<file path="config.mk">
export PLATFORM = ihp-sg13g2
export DESIGN_NAME = sat_alarm_monitor
export DESIGN_NICKNAME = d
export VERILOG_FILES = /design/src/rtl/sat_alarm_monitor_pkg.sv /design/src/rtl/sat_window_counter.sv /design/src/rtl/sat_alarm_monitor.sv
export SDC_FILE = /design/constraint.sdc
export NUM_CORES = 1
export LEC_CHECK = 0
export BUFFER_PORTS_ARGS = -buffer_cell sg13g2_buf_2
export CORE_MARGIN = 20
export CORE_UTILIZATION = 41
export DETAILED_ROUTE_END_ITERATION = 8
export PLACE_DENSITY_LB_ADDON = 0.2
export SLEW_MARGIN = 40
export SYNTH_ARGS = -nofsm -noshare
export SYNTH_HDL_FRONTEND = slang
export SYNTH_SLANG_ARGS = --single-unit
</file>
<file path="constraint.sdc">
create_clock -name clk_i -period 4.7 [get_ports clk_i]
set_clock_uncertainty 0.2 [all_clocks]
set_input_delay 0.47 -clock clk_i [delete_from_list [all_inputs] [get_ports clk_i]]
set_output_delay 0.47 -clock clk_i [all_outputs]
set_load 0.005 [all_outputs]
</file>
<file path="src/rtl/sat_alarm_monitor_pkg.sv">
// Shared types and helpers for the saturation-alarm monitor.
package sat_alarm_monitor_pkg;

   typedef enum logic {
      ST_RUN    = 1'b0,
      ST_REPORT = 1'b1
   } mon_state_e;

   // Increment that holds at the all-ones value of a w-bit counter.
   function automatic logic [31:0] sat_inc(
      input logic [31:0] v,
      input int unsigned w
   );
      logic [31:0] m;
      m = 32'hFFFF_FFFF >> (32 - w);
      return (v >= m) ? v : v + 32'd1;
   endfunction

endpackage

</file>
<file path="src/rtl/sat_window_counter.sv">
// Per-window sample index and event accumulator.
module sat_window_counter
   import sat_alarm_monitor_pkg::*;
#(
   parameter int WINDOW = 1024,
   parameter int CNT_W  = 11
) (
   input  logic             i_clk,
   input  logic             i_rst_n,
   input  logic             i_clear,
   input  logic             i_valid,
   input  logic             i_sat_alarm,
   output logic             o_last,
   output logic [CNT_W-1:0] o_sum
);

   localparam int IDX_W = $clog2(WINDOW);

   logic [IDX_W-1:0] r_idx;
   logic [CNT_W-1:0] r_acc;

   assign o_sum  = r_acc + {{(CNT_W-1){1'b0}}, i_sat_alarm};
   assign o_last = i_valid & (r_idx == IDX_W'(WINDOW - 1));

   always_ff @(posedge i_clk or negedge i_rst_n) begin
      if (!i_rst_n) begin
         r_idx <= '0;
         r_acc <= '0;
      end else if (i_clear) begin
         r_idx <= '0;
         r_acc <= '0;
      end else if (i_valid) begin
         if (o_last) begin
            r_idx <= '0;
            r_acc <= '0;
         end else begin
            r_idx <= r_idx + 1'b1;
            r_acc <= o_sum;
         end
      end
   end

endmodule

</file>
<file path="src/rtl/sat_alarm_monitor.sv">
// Saturation-alarm monitor: windowed counts, peak, lifetime total, irq.
module sat_alarm_monitor
   import sat_alarm_monitor_pkg::*;
#(
   parameter  int WINDOW    = 1024,
   parameter  int THRESHOLD = 16,
   parameter  int TOTAL_W   = 16,
   localparam int CNT_W     = $clog2(WINDOW + 1)
) (
   input  logic               clk_i,
   input  logic               rst_n_i,
   input  logic               valid_i,
   input  logic               sat_alarm_i,
   input  logic               clear_i,
   input  logic               irq_ack_i,
   output logic [CNT_W-1:0]   window_cnt_o,
   output logic               window_done_o,
   output logic [CNT_W-1:0]   peak_cnt_o,
   output logic [TOTAL_W-1:0] total_o,
   output logic               sticky_o,
   output logic               irq_o
);

   mon_state_e         r_state;
   mon_state_e         w_state_nxt;
   logic               w_done;
   logic               w_last;
   logic               w_hit;
   logic [CNT_W-1:0]   w_sum;
   logic [CNT_W-1:0]   r_win;
   logic [CNT_W-1:0]   r_peak;
   logic [TOTAL_W-1:0] r_total;
   logic               r_sticky;
   logic               r_irq;

   assign w_hit = valid_i & sat_alarm_i;

   sat_window_counter #(
      .WINDOW (WINDOW),
      .CNT_W  (CNT_W)
   ) u_win (
      .i_clk       (clk_i),
      .i_rst_n     (rst_n_i),
      .i_clear     (clear_i),
      .i_valid     (valid_i),
      .i_sat_alarm (sat_alarm_i),
      .o_last      (w_last),
      .o_sum       (w_sum)
   );

   always_ff @(posedge clk_i or negedge rst_n_i) begin
      if (!rst_n_i) r_state <= ST_RUN;
      else          r_state <= w_state_nxt;
   end

   always_comb begin
      w_state_nxt = r_state;
      w_done      = 1'b0;
      unique case (r_state)
         ST_RUN: begin
            if (w_last) w_state_nxt = ST_REPORT;
         end
         ST_REPORT: begin
            w_done      = 1'b1;
            w_state_nxt = ST_RUN;
         end
         default: w_state_nxt = ST_RUN;
      endcase
      if (clear_i) w_state_nxt = ST_RUN;
   end

   always_ff @(posedge clk_i or negedge rst_n_i) begin
      if (!rst_n_i) begin
         r_win    <= '0;
         r_peak   <= '0;
         r_total  <= '0;
         r_sticky <= 1'b0;
         r_irq    <= 1'b0;
      end else if (clear_i) begin
         r_win    <= '0;
         r_peak   <= '0;
         r_total  <= '0;
         r_sticky <= 1'b0;
         r_irq    <= 1'b0;
      end else begin
         if (w_last) r_win <= w_sum;
         if (w_hit) begin
            r_total  <= TOTAL_W'(sat_inc(32'(r_total), TOTAL_W));
            r_sticky <= 1'b1;
         end
         if (w_done && (r_win > r_peak)) r_peak <= r_win;
         // A threshold hit in REPORT outranks a coincident acknowledge.
         if (w_done && (r_win >= CNT_W'(THRESHOLD))) r_irq <= 1'b1;
         else if (irq_ack_i)                          r_irq <= 1'b0;
      end
   end

   assign window_cnt_o  = r_win;
   assign window_done_o = w_done;
   assign peak_cnt_o    = r_peak;
   assign total_o       = r_total;
   assign sticky_o      = r_sticky;
   assign irq_o         = r_irq;

endmodule

</file>
* Yosys cells after proc, flatten, opt, wreduce, memory -nomap -nowiden
Cells that the tools add are included.
** Storage, ports and cells
- Bits of input ports :: 6
- Register bits :: 62
- Logic and storage cells :: 49
- Output and inout bits :: 41
** Operators by class
- Bitwise operators :: 3
- Magnitude comparators :: 3
- Muxes and demuxes :: 22
- Equality and inequality tests :: 2
- Reductions and logical operators :: 8
- Add/subtract/negate cells :: 3
** Operators with widths (number)
- 2-to-1 mux 11 bit :: 7
- 2-to-1 mux 16 bit :: 3
- 2-to-1 mux 10 bit :: 3
- adder 16 x 1 -> 16 bit (second input constant) :: 1
- greater-or-equal comparator 16 bit (second input constant) :: 1
- adder 11 x 1 -> 11 bit :: 1
- greater-or-equal comparator 11 x 5 -> 1 bit (second input constant) :: 1
- greater-than comparator 11 bit :: 1
- adder 10 x 1 -> 10 bit (second input constant) :: 1
- equality test 10 bit (second input constant) :: 1
- 2-to-1 mux 1 bit :: 8
- nonzero test 2 bit :: 4
- nonzero test 3 bit :: 1
- bitwise AND 1 bit :: 2
- logical AND 1 bit :: 2
- inequality test 2 bit (second input constant) :: 1
- one-hot mux 1 bit (2 select lines) :: 1
- AND reduction 2 bit :: 1
- inverter 1 bit :: 1

* Logic depth before layout (Yosys ltp)
- Depth in word-level cells :: 5
- Depth in mapped cells :: 8
- Depth with buffers taken out :: 6

* By module
Synthesis repeated with hierarchy kept, for this count alone.
** Unflattened totals
- Cell total of the unflattened synthesis :: 390
- Area, all modules :: 6377.5 µm²
** By module, submodules not included
- sat_alarm_monitor :: area each 3973.5 µm², cells each 234, times used 1, seq. area each 2008.5 µm²
- sat_window_counter :: area each 2404.1 µm², cells each 156, times used 1, seq. area each 1028.8 µm²

* Worst setup path before layout
OpenSTA, ideal clock, no wires.
- Kind :: input-to-reg
- From :: in valid_i
- To :: reg u_win.r_acc[6]
- Setup time :: 0.124 ns
- Stages :: 8
- Data required time :: 4.376 ns
- Path slack :: 2.974 ns
- Path buffers :: 2
- Arrival time :: 1.402 ns
- Cell sequence :: nand4_1 nor3_2 and4_1 buf_8 buf_8 o21ai_1 a22oi_1 nor2_1
** Between the ends
- Longest elaborated chain between the ends :: 4
- Elaborated cells on any way between the ends :: 5
- Those cells by class :: mux: 3; bitwise: 1; reduce/logical: 1
** Ends and longest elaborated chain
- from (decl) :: line sat_alarm_monitor.sv:12 : input logic valid_i,
- bitwise AND 1 bit :: line sat_window_counter.sv:23 : assign o_last = i_valid & (r_idx == IDX_W'(WINDOW - 1));
- 2-to-1 mux 11 bit :: line sat_window_counter.sv:33 : if (o_last) begin
- 2-to-1 mux 11 bit :: line sat_window_counter.sv:32 : end else if (i_valid) begin
- 2-to-1 mux 11 bit :: line sat_window_counter.sv:29 : end else if (i_clear) begin
- to (signal assigned) :: line sat_window_counter.sv:38 : r_acc <= o_sum;
- to (decl) :: line sat_window_counter.sv:20 : logic [CNT_W-1:0] r_acc;
Parallel ways exist; a longest one is shown, timed or not. The select of a mux whose other input is x is not followed.
A chain may end at the register's enable or synchronous reset.

* Worst setup path in the final report
- From :: reg r_win[6] (netlist: window_cnt_o[6])
- To :: reg r_peak[2] (netlist: peak_cnt_o[2])
** Between the ends
- Longest elaborated chain between the ends :: 3
** Ends and longest elaborated chain
- from (decl) :: line sat_alarm_monitor.sv:30 : logic [CNT_W-1:0] r_win;
- from (signal assigned) :: line sat_alarm_monitor.sv:86 : if (w_last) r_win <= w_sum;
- greater-than comparator 11 bit :: line sat_alarm_monitor.sv:91 : if (w_done && (r_win > r_peak)) r_peak <= r_win;
- logical AND 1 bit :: line sat_alarm_monitor.sv:91
- nonzero test 2 bit (no line)
- to (signal assigned) :: line sat_alarm_monitor.sv:91
- to (decl) :: line sat_alarm_monitor.sv:31 : logic [CNT_W-1:0] r_peak;
No other way between the ends.

==> impl_metrics.json <==
{
  "status": "finished, violations left",
  "violations": "max-fanout violations",
  "gp_congestion": 0.498,
  "synth_comb_area_leader": "simple AND/OR/NAND/NOR gates",
  "ctsResizeCount": 0,
  "dieWidth_um": 162,
  "max_freq_ghz": 0.537,
  "cts_setup_buffers": 0,
  "grt_pass1_wl_um": 17100,
  "peakVddDrop_v": 0.00300,
  "combPwrFrac_pct": 2.4,
  "clk_latency_ps": 330,
  "syn-num-nets": 372,
  "antenna_found_initial": 0,
  "netlist_area_um2": 6050,
  "critPathLaunchType": "flop",
  "ys_seq_area_share_pct": 50.2,
  "synthXorXnorAreaFrac_pct": 8.63,
  "synthSimpleGateAreaFrac_pct": 26.9,
  "hold_buffers": 0,
  "power.internal_uw": 984,
  "tap_cells": 0,
  "worstMarginPinSlew_ps": 424,
  "drt_wl_total_um": 10500,
  "layout_commonest_cell": "nor2_1",
  "min_from": "sticky_o$_DFFE_PN0P_",
  "core_um2": 14200,
  "gr-usage-all-layers_pct": 5.74,
  "drc": 0,
  "drt_pass1_iterations": 4,
  "drv_cap": 0,
  "drv_fanout": 1,
  "avgSynthCellArea_um2": 16.5,
  "crit_start": "window_cnt_o[6]$_DFFE_PN0P_",
  "pwr-share-clk_pct": 34.9,
  "clockBufferDepth": 2,
  "die_y_um": 162,
  "clock_sinks": 62,
  "tritoncts": "done",
  "mostFrequentLayoutCells": "nor2_1 (68), dfrbpq_1 (62), buf_2 (46)",
  "powerDensity_nw_per_um2": 166,
  "hpwlAfterDp_um": 8130,
  "port_buffers": 46,
  "io_pins": 47,
  "stdcell_count": 445,
  "grt_pass1_vias": 2771,
  "worstPathMaxFanout": 7,
  "cts_made_buffers": 17,
  "swShare_pct": 14.5,
  "grt_remaining_overflow": 0,
  "vias_per_cell": 5.99,
  "antenna_cells": 0,
  "cts_root_buf": "buf_4",
  "fin_tns_setup_ps": 0,
  "htreeDepth": 4,
  "leakage_nw": 486,
  "pwr-share-seq_pct": 62.7,
  "min_period_over_period_pct": 39.6,
  "dp_cells": 426,
  "dieArea_um2": 26100,
  "switchingPower_uw": 167,
  "ys_warn_count": 1,
  "holdWs_ps": 93.0,
  "crit_type": "reg2reg",
  "rsz0062_at_grt": "false",
  "area_delta_synth_final_pct": 14.4,
  "crit_required_ps": 4710,
  "clk_transition_reported_paths_ps": 30,
  "cp.arrival_ps": 1870,
  "synth-compound-area-share_pct": 7.43,
  "rows": 31,
  "finalHoldViolations": 0,
  "synthCells": 366,
  "endpoint_kind": "flop",
  "top_layer": "Metal5",
  "relSlewSlack_pct": 83.1,
  "routedWlPerCell_um": 23.6,
  "min_path_type": "reg2reg",
  "rr_startpoint": "window_cnt_o[6]$_DFFE_PN0P_",
  "dr_wl_metal3_um": 4890,
  "ant_nets": 0,
  "yosys.cell_types.count": 33,
  "period_minus_slack_ps": 1860,
  "nNetsFinal": 451,
  "yosys-mux-area-fraction_pct": 3.30,
  "setup_viol": 0,
  "wl_metal2_um": 5550,
  "start_util_pct": 42.7,
  "slew_violations": 0,
  "ys_ff_latch": 62,
  "drive_above_1_share_pct": 15.1,
  "route.metal4.wl_um": 66,
  "grt_start_max_net_pins": 17,
  "via_count": 2667,
  "initialDrtViolationCount": 85
}
[final timing paths]
kind,to,slack [ps],cells after the start
setup / recovery,peak_cnt_o[2]$_DFFE_PN0P_,2840,7
hold / removal,sticky_o$_DFFE_PN0P_,90,2
setup reg to reg,peak_cnt_o[2]$_DFFE_PN0P_,2840,7
hold reg to reg,sticky_o$_DFFE_PN0P_,90,2
max in group asynchronous,window_cnt_o[0]$_DFFE_PN0P_,3300,5
min in group asynchronous,total_o[13]$_DFFE_PN0P_,140,1
[per-layer routing]
metal	vias up	global-route usage [%]
Metal1	1447	-
Metal2	1196	13.7
Metal3	22	9.73
Metal4	2	0
Metal5	-	0
[logic make-up (layout without fill, tap and decap cells)]
logic type / count (synthesis) / in the layout
xor gates and xnor gates: 36 / 36
AOI/OAI and AO/OA: 44 / 44
DFF: 62 / 62
muxes: 11 / 11
buffers and inverters: 26 / 105
and+or+nand+nor: 187 / 187
[synth_stat cells (all sizes together)]
cell / n / share of area [%]
nor2: 68 / 8.2
dfrbpq: 62 / 50
nor2b: 27 / 4.0
nand2: 23 / 2.8
xor2: 19 / 4.6
xnor2: 17 / 4.1
nor3: 16 / 2.5
o21ai: 15 / 2.2
buf: 14 / 2.5
a21oi: 13 / 2.0
nand2b: 13 / 1.9
inv: 12 / 1.1
mux2: 11 / 3.3
a22oi: 10 / 1.8
nand3: 10 / 1.5
nand4: 9 / 1.6
nor4: 5 / 1.1
and4: 4 / 0.96
a21o: 3 / 0.63
a221oi: 3 / 0.72
and2: 3 / 0.45
nand3b: 3 / 0.63
or2: 2 / 0.30
or4: 2 / 0.48
and3: 1 / 0.21
or3: 1 / 0.21
[final cells by class]
cell class,instances,area [µm²]
Clock buffer,17,392
Clock inverter,2,10.9
Fill cell,832,7250
Inverter,12,67.1
Multi-Input combinational cell,278,2800
Sequential cell,62,3040
Timing Repair Buffer,74,621
[registers in the layout (all words and copies together) (netlist names)]
| signal | count |
|---|---|
| u_win.r_acc | 11 |
| r_state | 1 |
| peak_cnt_o | 11 |
| sticky_o | 1 |
| u_win.r_idx | 10 |
| total_o | 16 |
| window_cnt_o | 11 |
| irq_o | 1 |
[stage by stage]
step                      area [µm²]  total power, mW  worst slack, ps  utilization [%]
final                           6930             1.15             2840             48.9
after floorplan                 6050            0.741             2970                -
after CTS                       6930             1.16             2820             48.9
after detailed placement        6520            0.757             2510             46.0
after global placement          6520            0.757             2570             46.0
after global routing            6930             1.18             2690             48.9
[power groups by stage]
stage / clock (mW) / sequential [mW] / combinational [mW]
2_1_floorplan: 0 / 0.729 / 0.0122
3_3_place_gp: 0 / 0.729 / 0.0285
3_5_place_dp: 0 / 0.729 / 0.0286
4_1_cts: 0.410 / 0.722 / 0.0287
5_1_grt: 0.431 / 0.722 / 0.0316
6_report: 0.402 / 0.722 / 0.0280
[worst max-delay path, cell delays in order, from the launching register on]
cell      delay (ps)
dfrbpq_1         260
nand2b_1         120
nand4_1          170
nor4_1           230
a21oi_1          100
o21ai_1          190
buf_1            270
mux2_1           200
(Power assumes the default switching activity.)
